This run uses the ASAP7 PDK with modified .lib files. The gates' delay, capacitance and power values were changed, so the results differ from those of the original ASAP7. The other PDK files (.lef, .gds, wire RC) are unchanged.

File: src/rtl/fact_job_sched.sv
// Two-requester job scheduler in front of a factorial accelerator.
// Round-robin arbitration, operand range check, completion timeout and result capture.
module fact_job_sched #(
    parameter logic [15:0] TMO_CYCLES = 16'd1000
) (
    input  logic        clk,
    input  logic        rst,
    input  logic        req0,
    input  logic [3:0]  n0,
    input  logic        req1,
    input  logic [3:0]  n1,
    output logic        gnt0,
    output logic        gnt1,
    output logic        fact_go,
    output logic [3:0]  fact_n,
    input  logic        fact_done,
    input  logic [31:0] fact_result,
    output logic        busy,
    output logic        res_valid,
    output logic [31:0] res_value,
    output logic        res_owner,
    output logic        err
);

    typedef enum logic [1:0] {
        IDLE   = 2'd0,
        LAUNCH = 2'd1,
        WAIT   = 2'd2,
        REJECT = 2'd3
    } state_t;

    state_t      state;
    state_t      state_d;
    logic        last_owner;
    logic [15:0] tmo_cnt;
    logic        sel_valid;
    logic        sel_idx;
    logic [3:0]  sel_n;
    logic        tmo_hit;

    // On a tie the requester that did not win last time is chosen.
    always_comb begin
        sel_valid = req0 | req1;
        sel_idx   = (req0 && req1) ? ~last_owner : req1;
        sel_n     = sel_idx ? n1 : n0;
        tmo_hit   = (tmo_cnt == TMO_CYCLES - 16'd1);
    end

    always_comb begin
        state_d = state;
        gnt0    = 1'b0;
        gnt1    = 1'b0;
        fact_go = 1'b0;
        case (state)
            IDLE: begin
                if (sel_valid) begin
                    state_d = (sel_n > 4'd12) ? REJECT : LAUNCH;
                end
            end
            LAUNCH: begin
                fact_go = 1'b1;
                gnt0    = ~res_owner;
                gnt1    = res_owner;
                state_d = WAIT;
            end
            WAIT: begin
                if (fact_done || tmo_hit) begin
                    state_d = IDLE;
                end
            end
            REJECT: begin
                gnt0    = ~res_owner;
                gnt1    = res_owner;
                state_d = IDLE;
            end
            default: state_d = IDLE;
        endcase
    end

    always_ff @(posedge clk) begin
        if (!rst) begin
            state <= IDLE;
        end else begin
            state <= state_d;
        end
    end

    // busy also covers the cycle in which a finished job's result is first presented.
    always_ff @(posedge clk) begin
        if (!rst) begin
            last_owner <= 1'b1;
            fact_n     <= 4'd0;
            res_valid  <= 1'b0;
            res_value  <= 32'd0;
            res_owner  <= 1'b0;
            err        <= 1'b0;
            tmo_cnt    <= 16'd0;
            busy       <= 1'b0;
        end else begin
            busy <= (state_d != IDLE) || (state != IDLE);
            case (state)
                IDLE: begin
                    if (sel_valid) begin
                        last_owner <= sel_idx;
                        fact_n     <= sel_n;
                        res_valid  <= 1'b0;
                        err        <= 1'b0;
                        res_owner  <= sel_idx;
                    end
                end
                LAUNCH: tmo_cnt <= 16'd0;
                WAIT: begin
                    if (!fact_done) begin
                        tmo_cnt <= tmo_cnt + 16'd1;
                    end
                    // Completion wins over a timeout landing in the same cycle.
                    if (fact_done) begin
                        res_value <= fact_result;
                        res_valid <= 1'b1;
                        err       <= 1'b0;
                    end else if (tmo_hit) begin
                        res_value <= 32'd0;
                        res_valid <= 1'b1;
                        err       <= 1'b1;
                    end
                end
                REJECT: begin
                    res_value <= 32'd0;
                    res_valid <= 1'b1;
                    err       <= 1'b1;
                end
                default: ;
            endcase
        end
    end

endmodule

File: config.mk
export PLATFORM = asap7
export DESIGN_NAME = fact_job_sched
export DESIGN_NICKNAME = d
export VERILOG_FILES = /design/src/rtl/fact_job_sched.sv
export SDC_FILE = /design/constraint.sdc
export NUM_CORES = 1
export LEC_CHECK = 0
export ABC_CLOCK_PERIOD_IN_PS = 242
export BUFFER_PORTS_ARGS = -buffer_cell BUFx2_ASAP7_75t_R
export CAP_MARGIN = 20
export CORE_UTILIZATION = 39
export CORNER = TC
export CTS_CLUSTER_DIAMETER = 5
export DETAILED_ROUTE_END_ITERATION = 10
export PLACE_DENSITY = 0.73
export SYNTH_ARGS = -nofsm -noshare
export SYNTH_HDL_FRONTEND = slang
export SYNTH_SLANG_ARGS = --single-unit
export TC_NLDM_LIB_FILES = /design/modified/asap7sc7p5t_AO_RVT_TT_nldm_211120.lib /design/modified/asap7sc7p5t_INVBUF_RVT_TT_nldm_220122.lib /design/modified/asap7sc7p5t_OA_RVT_TT_nldm_211120.lib /design/modified/asap7sc7p5t_SIMPLE_RVT_TT_nldm_211120.lib /design/modified/asap7sc7p5t_SEQ_RVT_TT_nldm_220123.lib
File: constraint.sdc
# times in ps, capacitances in fF
create_clock -name clk -period 242 [get_ports clk]
set_input_delay 24.2 -clock clk [delete_from_list [all_inputs] [get_ports clk]]
set_output_delay 24.2 -clock clk [all_outputs]
set_load 1 [all_outputs]
File: asap7_excerpts/config.mk
# Excerpt of asap7/config.mk
# The design's config.mk overrides what is set with ?=.
export DONT_USE_CELLS          = *x1p*_ASAP7* *xp*_ASAP7*
export DONT_USE_CELLS          += SDF* ICG*
export MIN_ROUTING_LAYER       ?= M2
export MIN_CLK_ROUTING_LAYER   ?= M4
export MAX_ROUTING_LAYER       ?= M7
File: asap7_excerpts/tech.lef
# Excerpt of asap7/lef/asap7_tech_1x_201209.lef
LAYER M2
  TYPE ROUTING ;
  DIRECTION HORIZONTAL ;
  WIDTH 0.018 ;
  PITCH 0.045 0.036 ;
END M2
LAYER M3
  TYPE ROUTING ;
  DIRECTION VERTICAL ;
  PITCH 0.036 ;
  WIDTH 0.018 ;
END M3
LAYER M4
  TYPE ROUTING ;
  DIRECTION HORIZONTAL ;
  PITCH 0.048 ;
  WIDTH 0.024 ;
END M4
LAYER M5
  TYPE ROUTING ;
  DIRECTION VERTICAL ;
  PITCH 0.048 ;
  WIDTH 0.024 ;
END M5
LAYER M6
  TYPE ROUTING ;
  DIRECTION HORIZONTAL ;
  PITCH 0.064 ;
  WIDTH 0.032 ;
END M6
LAYER M7
  TYPE ROUTING ;
  DIRECTION VERTICAL ;
  PITCH 0.064 ;
  WIDTH 0.032 ;
  TYPE ROUTING ;
  DIRECTION VERTICAL ;
END M7
# Excerpt of asap7/lef/asap7sc7p5t_28_R_1x_220121a.lef
SITE asap7sc7p5t
  CLASS CORE ;
  SIZE 0.054 BY 0.270 ;
END asap7sc7p5t
File: asap7_excerpts/setRC.tcl
# Excerpt of asap7/setRC.tcl
# Resistance in kohm and capacitance in fF, per um of wire. Final timing uses extracted values instead.
set_layer_rc -layer M2 -resistance 4.62311E-02 -capacitance 1.84542E-01
set_layer_rc -layer M3 -resistance 3.63251E-02 -capacitance 1.53955E-01
set_layer_rc -layer M4 -resistance 2.03083E-02 -capacitance 1.89434E-01
set_layer_rc -layer M5 -resistance 1.93005E-02 -capacitance 1.71593E-01
set_layer_rc -layer M6 -resistance 1.18619E-02 -capacitance 1.76146E-01
set_layer_rc -layer M7 -resistance 1.25311E-02 -capacitance 1.47030E-01
set_wire_rc -signal -resistance 3.23151E-02 -capacitance 1.73323E-01
set_wire_rc -clock -resistance 5.13971E-02 -capacitance 1.44549E-01
File: asap7_excerpts/modified/cells.lib
/* Modified .lib (not the original ASAP7 values) */
/* An excerpt, not the whole library; the values are the modified ones that the flow read. It holds,
   for a selection of cell families, the type with the most total area after synthesis of run 1. It
   also covers part of the worst setup path after layout of run 1. Some of that path's arcs have
   their delay table, with only the index points near the path's slews and loads. The other tables
   are samples, cut to their first index points. Units and nominal conditions, the same in each
   file, are given once. Everything else is left out. */
/* /design/modified/asap7sc7p5t_AO_RVT_TT_nldm_211120.lib (modified) */
library (asap7sc7p5t_AO_RVT_TT_nldm_211120) {
  delay_model : table_lookup;
  capacitive_load_unit (1,ff);
  leakage_power_unit : "1pW";
  time_unit : "1ps";
  voltage_unit : "1V";
  nom_voltage : 0.7;
  lu_table_template (delay_template_7x7_x1) {
    variable_1 : input_net_transition;
    variable_2 : total_output_net_capacitance;
  }
  cell (AOI21x1_ASAP7_75t_R) {
    area : 0.11664;
    leakage_power () {
      value : 219.639;
    }
    pin (Y) {
      direction : output;
      function : "(!A1 * !B) + (!A2 * !B)";
      timing () {
        related_pin : "A1";
        timing_sense : negative_unate;
        timing_type : combinational;
        cell_rise (delay_template_7x7_x1) {
          index_1 ("5, 10, 20");
          index_2 ("0.36, 0.72");
          values ( \
            "7.97727, 9.46912", \
            "9.19492, 10.6726", \
            "11.0117, 12.7906" \
          );
        }
      }
    }
    pin (A1) {
      direction : input;
      capacitance : 1.06802;
    }
    pin (A2) {
      direction : input;
      capacitance : 0.924757;
    }
    pin (B) {
      direction : input;
      capacitance : 1.089;
    }
  }
}
/* /design/modified/asap7sc7p5t_INVBUF_RVT_TT_nldm_220122.lib (modified) */
library (asap7sc7p5t_INVBUF_RVT_TT_nldm_211120) {
  lu_table_template (delay_template_7x7_x1) {
    variable_1 : input_net_transition;
    variable_2 : total_output_net_capacitance;
  }
  cell (BUFx2_ASAP7_75t_R) {
    area : 0.0729;
    leakage_power () {
      value : 204.639;
    }
    pin (Y) {
      direction : output;
      function : "A";
      timing () {
        related_pin : "A";
        timing_sense : positive_unate;
        timing_type : combinational;
        cell_fall (delay_template_7x7_x1) {
          index_1 ("20, 40, 80");
          index_2 ("1.44, 2.88");
          values ( \
            "19.0674, 21.4553", \
            "24.217, 26.7373", \
            "31.3205, 34.0358" \
          );
        }
      }
    }
    pin (A) {
      direction : input;
      capacitance : 0.432766;
    }
  }
  cell (INVx1_ASAP7_75t_R) {
    area : 0.04374;
    leakage_power () {
      value : 85.9468;
    }
    pin (Y) {
      direction : output;
      function : "!A";
      timing () {
        related_pin : "A";
        timing_sense : negative_unate;
        timing_type : combinational;
        cell_fall (delay_template_7x7_x1) {
          index_1 ("40, 80");
          index_2 ("1.44, 2.88, 5.76, 11.52");
          values ( \
            "14.0799, 19.4207, 27.6887, 42.3875", \
            "18.7371, 26.2253, 37.2426, 53.7486" \
          );
        }
      }
    }
    pin (A) {
      direction : input;
      capacitance : 0.52074;
    }
  }
  cell (INVx2_ASAP7_75t_R) {
    area : 0.05832;
    pin (Y) {
      direction : output;
      function : "!A";
      timing () {
        related_pin : "A";
        timing_sense : negative_unate;
        timing_type : combinational;
        cell_fall (delay_template_7x7_x1) {
          index_1 ("40, 80");
          index_2 ("2.88, 5.76, 11.52");
          values ( \
            "13.647, 19.1429, 27.4628", \
            "18.0958, 25.786, 36.9483" \
          );
        }
      }
    }
    pin (A) {
      direction : input;
      capacitance : 1.00196;
    }
  }
}
/* /design/modified/asap7sc7p5t_OA_RVT_TT_nldm_211120.lib (modified) */
library (asap7sc7p5t_OA_RVT_TT_nldm_211120) {
  lu_table_template (delay_template_7x7_x1) {
    variable_1 : input_net_transition;
    variable_2 : total_output_net_capacitance;
  }
  power_lut_template (power_template_7x7_x1) {
    variable_1 : input_transition_time;
    variable_2 : total_output_net_capacitance;
  }
  cell (OA21x2_ASAP7_75t_R) {
    area : 0.10206;
    leakage_power () {
      value : 382.317;
    }
    pin (Y) {
      direction : output;
      function : "(A1 * B) + (A2 * B)";
      timing () {
        related_pin : "A1";
        timing_sense : positive_unate;
        timing_type : combinational;
        cell_rise (delay_template_7x7_x1) {
          index_1 ("5, 10");
          index_2 ("1.44, 2.88, 5.76");
          values ( \
            "15.5658, 18.2874, 23.0111", \
            "16.6882, 19.4079, 24.1258" \
          );
        }
      }
      internal_power () {
        related_pin : "B";
        when : "(!A1 * A2)";
        rise_power (power_template_7x7_x1) {
          index_1 ("5, 10, 20");
          index_2 ("1.44, 2.88, 5.76");
          values ( \
            "0.226554, 0.237502, 0.24861", \
            "0.221724, 0.232342, 0.243734", \
            "0.216266, 0.221182, 0.233554" \
          );
        }
      }
    }
    pin (A1) {
      direction : input;
      capacitance : 0.477028;
    }
    pin (A2) {
      direction : input;
      capacitance : 0.503006;
    }
    pin (B) {
      direction : input;
      capacitance : 0.492482;
    }
  }
}
/* /design/modified/asap7sc7p5t_SIMPLE_RVT_TT_nldm_211120.lib (modified) */
library (asap7sc7p5t_SIMPLE_RVT_TT_nldm_211120) {
  lu_table_template (delay_template_7x7_x1) {
    variable_1 : input_net_transition;
    variable_2 : total_output_net_capacitance;
  }
  power_lut_template (power_template_7x7_x1) {
    variable_1 : input_transition_time;
    variable_2 : total_output_net_capacitance;
  }
  cell (AND3x1_ASAP7_75t_R) {
    area : 0.08748;
    leakage_power () {
      value : 137.034;
    }
    pin (Y) {
      direction : output;
      function : "(A * B * C)";
      timing () {
        related_pin : "A";
        timing_sense : positive_unate;
        timing_type : combinational;
        cell_rise (delay_template_7x7_x1) {
          index_1 ("5, 10");
          index_2 ("0.72, 1.44, 2.88");
          values ( \
            "11.6087, 13.6134, 17.0417", \
            "12.2955, 14.3252, 17.7142" \
          );
        }
      }
      internal_power () {
        related_pin : "C";
        rise_power (power_template_7x7_x1) {
          index_1 ("5, 10, 20");
          index_2 ("0.72, 1.44, 2.88");
          values ( \
            "0.0721123, 0.075258, 0.078639", \
            "0.069741, 0.0727425, 0.0761438", \
            "0.066245, 0.0689683, 0.0706578" \
          );
        }
      }
    }
    pin (A) {
      direction : input;
      capacitance : 0.518984;
    }
    pin (B) {
      direction : input;
      capacitance : 0.486653;
    }
    pin (C) {
      direction : input;
      capacitance : 0.486015;
    }
  }
  cell (NAND2x1_ASAP7_75t_R) {
    area : 0.08748;
    leakage_power () {
      value : 124.08;
    }
    pin (Y) {
      direction : output;
      function : "(!A) + (!B)";
      timing () {
        related_pin : "A";
        timing_sense : negative_unate;
        timing_type : combinational;
        cell_rise (delay_template_7x7_x1) {
          index_1 ("20, 40");
          index_2 ("2.88, 5.76, 11.52, 23.04");
          values ( \
            "14.7529, 21.6346, 35.3303, 62.5524", \
            "19.2871, 26.233, 39.778, 67.167" \
          );
        }
      }
    }
    pin (A) {
      direction : input;
      capacitance : 0.92087;
    }
    pin (B) {
      direction : input;
      capacitance : 0.921008;
    }
  }
  cell (NOR2x1_ASAP7_75t_R) {
    area : 0.08748;
    leakage_power () {
      value : 187.103;
    }
    pin (Y) {
      direction : output;
      function : "(!A * !B)";
      timing () {
        related_pin : "A";
        timing_sense : negative_unate;
        timing_type : combinational;
        cell_rise (delay_template_7x7_x1) {
          index_1 ("5, 10, 20");
          index_2 ("0.72, 1.44");
          values ( \
            "6.36236, 8.28569", \
            "7.39311, 9.33163", \
            "9.02966, 11.1867" \
          );
        }
      }
    }
    pin (A) {
      direction : input;
      capacitance : 0.941278;
    }
    pin (B) {
      direction : input;
      capacitance : 0.956149;
    }
  }
  cell (OR3x1_ASAP7_75t_R) {
    area : 0.08748;
    leakage_power () {
      value : 144.228;
    }
    pin (Y) {
      direction : output;
      function : "(A) + (B) + (C)";
      timing () {
        related_pin : "A";
        timing_sense : positive_unate;
        timing_type : combinational;
        cell_rise (delay_template_7x7_x1) {
          index_1 ("5, 10, 20");
          index_2 ("0.72, 1.44");
          values ( \
            "8.51501, 10.4736", \
            "9.58746, 11.5423", \
            "11.4275, 13.3871" \
          );
        }
      }
    }
    pin (A) {
      direction : input;
      capacitance : 0.508698;
    }
    pin (B) {
      direction : input;
      capacitance : 0.475633;
    }
    pin (C) {
      direction : input;
      capacitance : 0.475879;
    }
  }
  cell (XNOR2x2_ASAP7_75t_R) {
    area : 0.16038;
    leakage_power () {
      value : 307.498;
    }
    pin (Y) {
      direction : output;
      function : "(A * B) + (!A * !B)";
      timing () {
        related_pin : "A";
        timing_sense : positive_unate;
        timing_type : combinational;
        when : "B";
        cell_rise (delay_template_7x7_x1) {
          index_1 ("5, 10");
          index_2 ("1.44, 2.88");
          values ( \
            "17.6518, 20.6308", \
            "18.5825, 21.5612" \
          );
        }
      }
    }
    pin (A) {
      direction : input;
      capacitance : 0.962928;
    }
    pin (B) {
      direction : input;
      capacitance : 0.930945;
    }
  }
}
/* /design/modified/asap7sc7p5t_SEQ_RVT_TT_nldm_220123.lib (modified) */
library (asap7sc7p5t_SEQ_RVT_TT_nldm_220123) {
  lu_table_template (delay_template_7x7) {
    variable_1 : input_net_transition;
    variable_2 : total_output_net_capacitance;
  }
  power_lut_template (passive_power_template_7x1) {
    variable_1 : input_transition_time;
  }
  cell (DFFHQNx1_ASAP7_75t_R) {
    area : 0.2916;
    leakage_power () {
      value : 323.929;
    }
    pin (QN) {
      direction : output;
      function : "IQN";
      timing () {
        related_pin : "CLK";
        timing_sense : non_unate;
        timing_type : rising_edge;
        cell_rise (delay_template_7x7) {
          index_1 ("10, 20, 40, 80");
          index_2 ("2.88, 5.76, 11.52");
          values ( \
            "39.9281, 48.5768, 63.9395", \
            "42.0463, 50.6958, 66.0582", \
            "45.5619, 54.2086, 69.5799", \
            "50.3933, 59.0429, 74.4107" \
          );
        }
      }
    }
    pin (CLK) {
      direction : input;
      capacitance : 0.450999;
      internal_power () {
        when : "(!D * !QN)";
        fall_power (passive_power_template_7x1) {
          index_1 ("5, 10");
          values ( \
            "0.516453, 0.513365" \
          );
        }
      }
    }
    pin (D) {
      direction : input;
      capacitance : 0.530881;
    }
    ff (IQN,IQNN) {
      clocked_on : "CLK";
      next_state : "!D";
    }
  }
}
(results with the modified .lib)
-- Word-level counts from Yosys, hierarchy flattened
Cells that the tools add are included.
- output and inout port bits: 43
- flip-flop bits (word level): 59
- logic and storage cells: 55
- bits of input ports: 45
- muxes and demuxes: 20
- add/subtract/negate cells: 1
- magnitude comparators: 1
- reduce and logical (&&, ||, !) cells: 14
- bitwise operators: 3
- eq/ne operators: 7
- operator list (operator ; number):
    $mux 32 ; 2
    $pmux 32 s2 ; 1
    $pmux 16 s2 ; 1
    $add 16x1->16 const B ; 1
    $eq 16x10->1 const B ; 1
    $mux 16 ; 1
    $mux 1 ; 8
    $pmux 2 s4 ; 1
    $reduce_bool 2->1 ; 4
    $mux 2 ; 3
    $pmux 1 s3 ; 2
    $reduce_and 2->1 ; 3
    $eq 2x2->1 const B ; 2
    $gt 4x4->1 const B ; 1
    $mux 4 ; 1
    $ne 2x2->1 const B ; 2
    $ne 3x3->1 const B ; 1
    $reduce_and 3->1 ; 1
    $reduce_bool 3->1 ; 1
    $eq 2x1->1 const B ; 1
    $logic_not 2->1 ; 1
    $logic_or 1x1->1 ; 2
    $not 1->1 ; 2
    $reduce_or 2->1 ; 1
    2 further kinds ; 2

-- Longest topological paths before layout
Gate-level depths: netlist of run 1.
- depth after elaboration: 9
- gate-level depth with buffers: 8
- mapped depth without buffers: 6

-- Worst setup path after synthesis of run 1
OpenSTA, ideal clock, no wires.
- path type: reg2reg
- start point: register tmo_cnt[0]
- end point: register tmo_cnt[15]
- arrival time: 176.4 ps
- clock period less this slack: 188.9 ps
- cell stages (with the launch flop): 7
- data required time: 229.5 ps
- path buffers: 1
- path slack: 53.1 ps
- library setup time: 12.5 ps
- cell sequence: DFFHQNx1 -> OR4x1 -> OR5x1 -> BUFx6f -> OR4x1 -> OR4x1 -> OAI21x1
- word-level cells in the longest chain between the ends: 3
- ends and longest elaborated chain (item ; RTL line ; text):
    start, declared ; 35 ; logic [15:0] tmo_cnt;
    start signal, assigned ; 114 ; tmo_cnt <= tmo_cnt + 16'd1;
    $add 16x1->16 ; 114 ;
    $mux 16 ; 113 ; if (!fact_done) begin
    $pmux 16 s2 ; 101 ; case (state)
Every way passes these cells. The select of a mux whose other input is x is not followed.
A chain may end at the register's enable or synchronous reset.

-- Final worst setup path of run 1
- start point: register state[0]
- end point: output port fact_go
- word-level cells in the longest chain between the ends: 2
- ends and longest elaborated chain (item ; RTL line ; text):
    start, declared ; 32 ; state_t state;
    start signal, assigned ; 84 ; state <= state_d;
    $eq 2x1->1 ; 54 ; case (state)
    $mux 1 ; 54 ;
    end, declared ; 14 ; output logic fact_go,
Every way passes these cells.

-- Cells and area after synthesis of run 1, for the excerpt's cell types
- cells by type (library cell ; number ; total area (um^2)):
    DFFHQNx1 ; 59 ; 17.204
    OA21x2 ; 77 ; 7.859
    AND3x1 ; 42 ; 3.674
    INVx1 ; 57 ; 2.493
    BUFx2 ; 26 ; 1.895
    NOR2x1 ; 10 ; 0.875
    OR3x1 ; 9 ; 0.787
    NAND2x1 ; 8 ; 0.700
    AOI21x1 ; 5 ; 0.583
    XNOR2x2 ; 2 ; 0.321
    INVx2 ; 2 ; 0.117
    types not in the excerpt (15) ; 65 ; 7.100
    all cells ; 362 ; 43.609

-- Worst setup path after layout of run 1, arc by arc
Extracted parasitics: loads include the wires, and delays are computed at the effective capacitance, not at the whole load.
- path type: reg2out
- launch clock arrival: 44.9 ps
- arcs (library cell ; pins ; edge in and out ; wire delay to the input (ps) ; slew at the input (ps) ; output load (fF) ; cell delay (ps)):
    DFFHQNx1 ; CLK->QN ; rise->rise ; 0.0 ; 23.5 ; 5.81 ; 51.2
    INVx1 ; A->Y ; rise->fall ; 0.3 ; 40.8 ; 3.07 ; 20.0
    NAND2x1 ; A->Y ; fall->rise ; 0.3 ; 23.6 ; 8.65 ; 28.5
    INVx2 ; A->Y ; rise->fall ; 2.0 ; 52.6 ; 5.53 ; 20.3
    BUFx2 ; A->Y ; fall->fall ; 0.2 ; 24.9 ; 1.27 ; 20.0
- arrival time: 187.9 ps
- data required time: 217.8 ps
- path slack: 29.9 ps

(results with the modified .lib)
==> results of run 1 <==
==> routing by layer <==
metal | part of all wire, % | up-vias
M1 | - | 1412
M2 | 40 | 1797
M3 | 45 | 202
M4 | 9.3 | 56
M5 | 5.0 | 0
M6 | 0 | 0
M7 | 0 | -
==> Yosys cell counts <==
cell	instances
BUFx2	26
AO32x1	2
XNOR2x2	2
OA21x2	77
OAI22x1	2
OR3x2	1
OR3x1	9
NOR3x1	1
NAND2x1	8
BUFx6f	5
NOR2x1	10
INVx1	57
OR5x1	2
AND5x1	1
AOI211x1	2
AND4x1	2
AND2x2	13
AOI21x1	5
OAI21x1	3
AO21x1	6
OA211x2	13
AND3x1	42
OR2x2	5
INVx2	2
DFFHQNx1	59
OR4x1	7
==> registers in the layout, summed over array words and instances, names as in the netlist <==
signal,cells
err,1
busy,1
res_owner,1
res_valid,1
tmo_cnt,16
last_owner,1
state,2
res_value,32
fact_n,4
==> critical path, delay by kind of cell, from the launching register on <==
family | cells | cell delay [ps]
AND/OR/NAND/NOR | 1 | 29
buffers and inverters | 3 | 60
flip-flops | 1 | 51
==> layout make-up <==
cell class                 count  area share (%)
sequential                    59            32.0
timing repair buffer         121            16.6
multi-input combinational    213            39.4
inverter                      59            4.86
tap                           76            4.12
clock buffer                  13            2.47
clock inverter                 3           0.515
==> layout by cell type, fill, tap and decap left out <==
cell type,netlist,layout
BUFx2,26,126
OR2x2,5,5
OR3x2,1,1
BUFx6f,5,2
OR3x1,9,9
NOR3x1,1,1
AND5x1,1,1
BUFx16f,0,1
OAI21x1,3,3
OAI22x1,2,2
OA211x2,13,13
AND3x1,42,42
INVx5,0,2
INVx2,2,2
INVx3,0,1
BUFx4,0,2
OR4x1,7,7
OR5x1,2,2
AO21x1,6,6
NOR2x1,10,10
AO32x1,2,2
AOI21x1,5,5
NAND2x1,8,8
AND2x2,13,13
INVx1,57,57
XNOR2x2,2,2
AOI211x1,2,2
OA21x2,77,77
DFFHQNx1,59,59
BUFx3,0,3
AND4x1,2,2
==> kinds of logic after synthesis <==
family          after synthesis  share of synthesized area (%)
compound gates              110                           26.8
simple gates                101                           21.0
buf+inv                      90                           12.0
flops                        59                           39.5
xor+xnor                      2                          0.736
==> path summary, 6_finish.rpt <==
| kind | start | end | slack [ps] |
|---|---|---|---|
| max | state[0]$_SDFF_PN0_ | fact_go | 30 |
| min | fact_result[31] | res_value[31]$_SDFFE_PN0P_ | 4 |
| max reg2reg | state[0]$_SDFF_PN0_ | err$_SDFFE_PN0P_ | 35 |
| min reg2reg | tmo_cnt[5]$_SDFFE_PN0P_ | tmo_cnt[5]$_SDFFE_PN0P_ | 39 |
==> stage by stage <==
step / hold slack, ps / setup slack [ps] / area (µm²) / cells / utilization (%)
floorplan: 38.3 / 53.1 / 43.6 / 362 / -
global placement: 39.7 / 45.5 / 50.0 / 498 / 46.2
detailed placement: 39.9 / 44.1 / 50.0 / 498 / 46.2
CTS: 0.316 / 28.0 / 51.6 / 514 / 47.7
global route: 0.249 / 16.9 / 53.7 / 544 / 49.7
finish: 4.28 / 29.9 / 53.7 / 544 / 49.7
==> power breakdown <==
group          leakage [µW]  switching (µW)  internal (µW)
sequential           0.0183            8.03            280
combinational        0.0670            64.8           78.7
clock               0.00291             104            112
==> flow_metrics.env, run 1 <==
export IMPL_outcome="completed"
export IMPL_syn2layout_area_growth_pct=23.2
export IMPL_ys_seq_area_share_pct=39.5
export IMPL_viasPerCell=6.37
export IMPL_wl_um=897
export IMPL_io_pins=88
export IMPL_p_per_area_mw_per_mm2=12000
export IMPL_yosysWarnings=1
export IMPL_clk_latency_ps=46
export IMPL_synth_top_area_share_pct=39.5
export IMPL_yosys_area_top_type="DFFHQNx1"
export IMPL_crit_required_ps=218
export IMPL_worst_pin_slew_ps=67.7
export IMPL_hold_class="primary input to flop"
export IMPL_grt_pass1_wl_mm=1.45
export IMPL_place_congestion=0.534
export IMPL_syn_area_per_cell_um2=0.120
export IMPL_endpoint_kind="primary output"
export IMPL_cts_setup_buffers=0
export IMPL_maxCapViolCount=0
export IMPL_grt_ovfl_total=0
export IMPL_routed_via_count=3467
export IMPL_multi_input_area_um2=21.2
export IMPL_cp_max_fo=11
export IMPL_rsz0062_at_grt="no"
export IMPL_synth_cell_type_count=26
export IMPL_nNetsFinal=508
export IMPL_path_clk_slew_ps=24
export IMPL_grt_max_degree=35
export IMPL_cts_resized=0
export IMPL_synth_net_count=407
export IMPL_row_count=38
export IMPL_die_h_um=12.6
export IMPL_use_m2_pct=15.4
export IMPL_drive_above_1_share_pct=53.4
export IMPL_grt_busiest_layer="M2"
export IMPL_hold_depth=3
export IMPL_post_drt_wl_per_cell_um=1.65
export IMPL_cts_sinks=59
export IMPL_synthTopCellsByArea="DFFHQNx1 39%, OA21x2 18%, AND3x1 8.4%, INVx1 5.7%, BUFx2 4.3%"
export IMPL_die_area_um2=158
export IMPL_cts_tree="done"
export IMPL_crit_path_cell_trace="INVx1 > NAND2x1 > INVx2 > BUFx2"
export IMPL_wl_m3_um=406
export IMPL_ir_drop_uv=6300
export IMPL_grt_usage_pct=6.84
export IMPL_cts_root_buf="BUFx2"
export IMPL_postSynthCellCount=362
export IMPL_reg2reg_depth=6
export IMPL_clock_skew_final_ps=4.20
export IMPL_path_class="flop to primary output"
export IMPL_max_slew_margin_pct=78.8
export IMPL_htree_levels=3
export IMPL_fmax_mhz=4710
export IMPL_wl_m4_um=83
export IMPL_critPathLaunchType="flop"
export IMPL_tns_ps=0
export IMPL_period_needed_ps=212
export IMPL_fp_coreArea_um2=108
export IMPL_drt_first_pass_iters=3
export IMPL_arrival_ps=188
export IMPL_seqCellArea_um2=17.2
export IMPL_p_leak_uw=0.0883
export IMPL_worst_path_largest_cell_delay_ps=51
export IMPL_m4_usage_pct=2.66
export IMPL_fin_crit_sh_pct=87.6
export IMPL_grt_pass1_vias=3191
export IMPL_m3_usage_pct=12.4
export IMPL_drc=0
export IMPL_ys_seq_elements=59
export IMPL_clockBufferDepth=2
export IMPL_wl_m2_um=361
export IMPL_setup_viol=0
export IMPL_io_buffers=87
export IMPL_num_fill_cells=573
export IMPL_place_hpwl_um=652
export IMPL_synth_area_um2=43.6
export IMPL_diodes=0
export IMPL_p_total_uw=647
export IMPL_cts_buffers=9
export IMPL_slew_viol_final=0
export IMPL_drtIter0Drc=72
export IMPL_dieWidth_um=12.6
export IMPL_ctsHoldBuffers=0
export IMPL_start_util_pct=40.4
export IMPL_ant_nets=0
export IMPL_slowest_stage="DFFHQNx1"
export IMPL_hold_viol_final=0
No activity file was read; power rests on OpenSTA's default activity.
==> run 2, diff against run 1 <==
- REMOVE_ABC_BUFFERS: default -> 1
(results with the modified .lib)
==> run 2 against run 1 <==
Die area did not move. First-iteration DRC count fell by 6.9%. Wire length rose by 2.7%. Final cell count shrank 0.55%. Final area up 0.49%. Count of clock-buffer cells in the layout up 2. Largest power group unchanged. Global-route usage up 0.16 points. Maximum frequency grew 0.93%. Critical endpoint unchanged. Worst hold slack worse by 0.41 ps. Utilization rose by 0.24 points. Clock skew increased by 0.20 ps. Via count increased by 0.26%. Critical path type unchanged.
==> flow_metrics.env, run 2 (synthesis results as in run 1) <==
export IMPL_dieWidth_um=12.6
export IMPL_crit_path_cell_trace="INVx1 > NAND2x1 > INVx2 > BUFx2"
export IMPL_p_total_uw=713
export IMPL_p_per_area_mw_per_mm2=13200
export IMPL_syn2layout_area_growth_pct=23.8
export IMPL_cp_top_family="buffers and inverters"
export IMPL_wl_m4_um=79
export IMPL_final_cell_mix="122 x BUFx2, 77 x OA21x2, 59 x DFFHQNx1, 57 x INVx1, 42 x AND3x1"
export IMPL_row_count=38
export IMPL_slew_viol_final=0
export IMPL_cts_tree="done"
export IMPL_clockBufferDepth=2
export IMPL_grt_max_degree=34
export IMPL_max_slew_margin_pct=80.0
export IMPL_drt_first_pass_iters=4
export IMPL_io_buffers=87
export IMPL_num_fill_cells=559
export IMPL_largest_register="res_value"
export IMPL_fp_coreArea_um2=108
export IMPL_wl_m3_um=411
export IMPL_cts_setup_buffers=0
export IMPL_io_pins=88
export IMPL_nNetsFinal=505
export IMPL_setup_viol=0
export IMPL_finalWorstSetupSlack_ps=31.9
export IMPL_place_hpwl_um=655
export IMPL_dpl_cell_area_um2=50.0
export IMPL_cts_root_buf="BUFx2"
export IMPL_path_clk_slew_ps=25
export IMPL_die_area_um2=158
export IMPL_diodes=0
export IMPL_cts_resized=0
export IMPL_fmax_mhz=4760
export IMPL_post_drt_wl_per_cell_um=1.70
export IMPL_grt_pass1_vias=3288
export IMPL_tns_ps=0
export IMPL_clock_skew_final_ps=4.40
export IMPL_cts_buffers=9
export IMPL_cts_sinks=59
export IMPL_drc=0
export IMPL_crit_required_ps=218
export IMPL_wl_m2_um=382
export IMPL_final_common_cell="BUFx2"
export IMPL_final_cell_area_um2=54.0
export IMPL_final_util_pct=50.0
export IMPL_critPathLaunchType="flop"
export IMPL_path_class="flop to primary output"
export IMPL_drtIter0Drc=67
export IMPL_rsz0062_at_grt="no"
export IMPL_maxCapViolCount=0
export IMPL_ant_nets=0
export IMPL_endpoint_kind="primary output"
export IMPL_htree_levels=3
export IMPL_grt_usage_pct=7.01
export IMPL_wl_um=921
export IMPL_ir_drop_uv=7410
export IMPL_drive_above_1_share_pct=53.1
export IMPL_largest_reg_flops=32
export IMPL_period_needed_ps=210
export IMPL_grt_ovfl_total=0
export IMPL_cp_buffers_inverters=3
export IMPL_dp_slack_ps=43.8
export IMPL_outcome="completed"
export IMPL_top_layer="M5"
export IMPL_hold_viol_final=0
export IMPL_hold_class="primary input to flop"
export IMPL_slowest_stage="DFFHQNx1"
export IMPL_worst_pin_slew_ps=63.9
export IMPL_clk_latency_ps=46
export IMPL_p_leak_uw=0.0892
export IMPL_place_congestion=0.559
export IMPL_cp_max_fo=11
export IMPL_worst_path_largest_cell_delay_ps=51
export IMPL_ctsHoldBuffers=0
export IMPL_viasPerCell=6.43
export IMPL_start_util_pct=40.4
export IMPL_fin_crit_sh_pct=86.8
export IMPL_grt_pass1_wl_mm=1.48
export IMPL_top_regs="res_value x32, tmo_cnt x16, fact_n x4"
export IMPL_arrival_ps=186
export IMPL_routed_via_count=3476
export IMPL_die_h_um=12.6
run 2: cell types whose count changed in the layout (fill, tap and decap cells not counted):
| cell | delta |
|---|---|
| BUFx2 | -4 |
| BUFx3 | +2 |
| BUFx6f | +1 |
| BUFx16f | +2 |
| BUFx4 | -2 |
| INVx5 | -2 |
run 2: layer usage:
layer,vias to the layer above,track usage (%)
M5,0,3.51
M6,0,0
M7,-,0
M2,1798,15.8
M3,221,13.0
M4,51,2.17
M1,1406,-
run 2: cell type report:
cell class,instances,area (µm²),share of cell area [%]
multi-input cells,213,21.2,39.2
flip-flops and latches,59,17.2,31.9
repair buffers,118,8.68,16.1
inverters,59,2.61,4.83
well taps,76,2.22,4.10
clock buffers,15,2.06,3.81
clock inverters,1,0.0729,0.135
run 2: worst paths after layout:
check	start	to	slack (ps)	cells after the start
worst max-delay path	state[0]$_SDFF_PN0_	fact_go	32	4
worst min-delay path	fact_result[29]	res_value[29]$_SDFFE_PN0P_	4	3
worst max register to register	state[0]$_SDFF_PN0_	res_value[16]$_SDFFE_PN0P_	40	6
worst min register to register	tmo_cnt[5]$_SDFFE_PN0P_	tmo_cnt[5]$_SDFFE_PN0P_	40	2
run 2: stage by stage:
stage               hold slack (ps)  instances
floorplan                      23.6        331
global placement               39.6        499
detailed placement             40.1        499
CTS                          0.0664        515
global route                -0.0551        541
finish                         3.87        541
run 2: tightest hold or removal path, stage by stage:
cell	delay [ps]
BUFx2	12
AND3x1	7
OA21x2	16
run 2: where the power goes:
group	leakage (µW)	total [µW]	switching, µW	internal, µW
combinational	0.0666	143	65.0	77.8
clock	0.00427	282	105	178
sequential	0.0183	288	8.44	280
total	0.0892	713	178	535
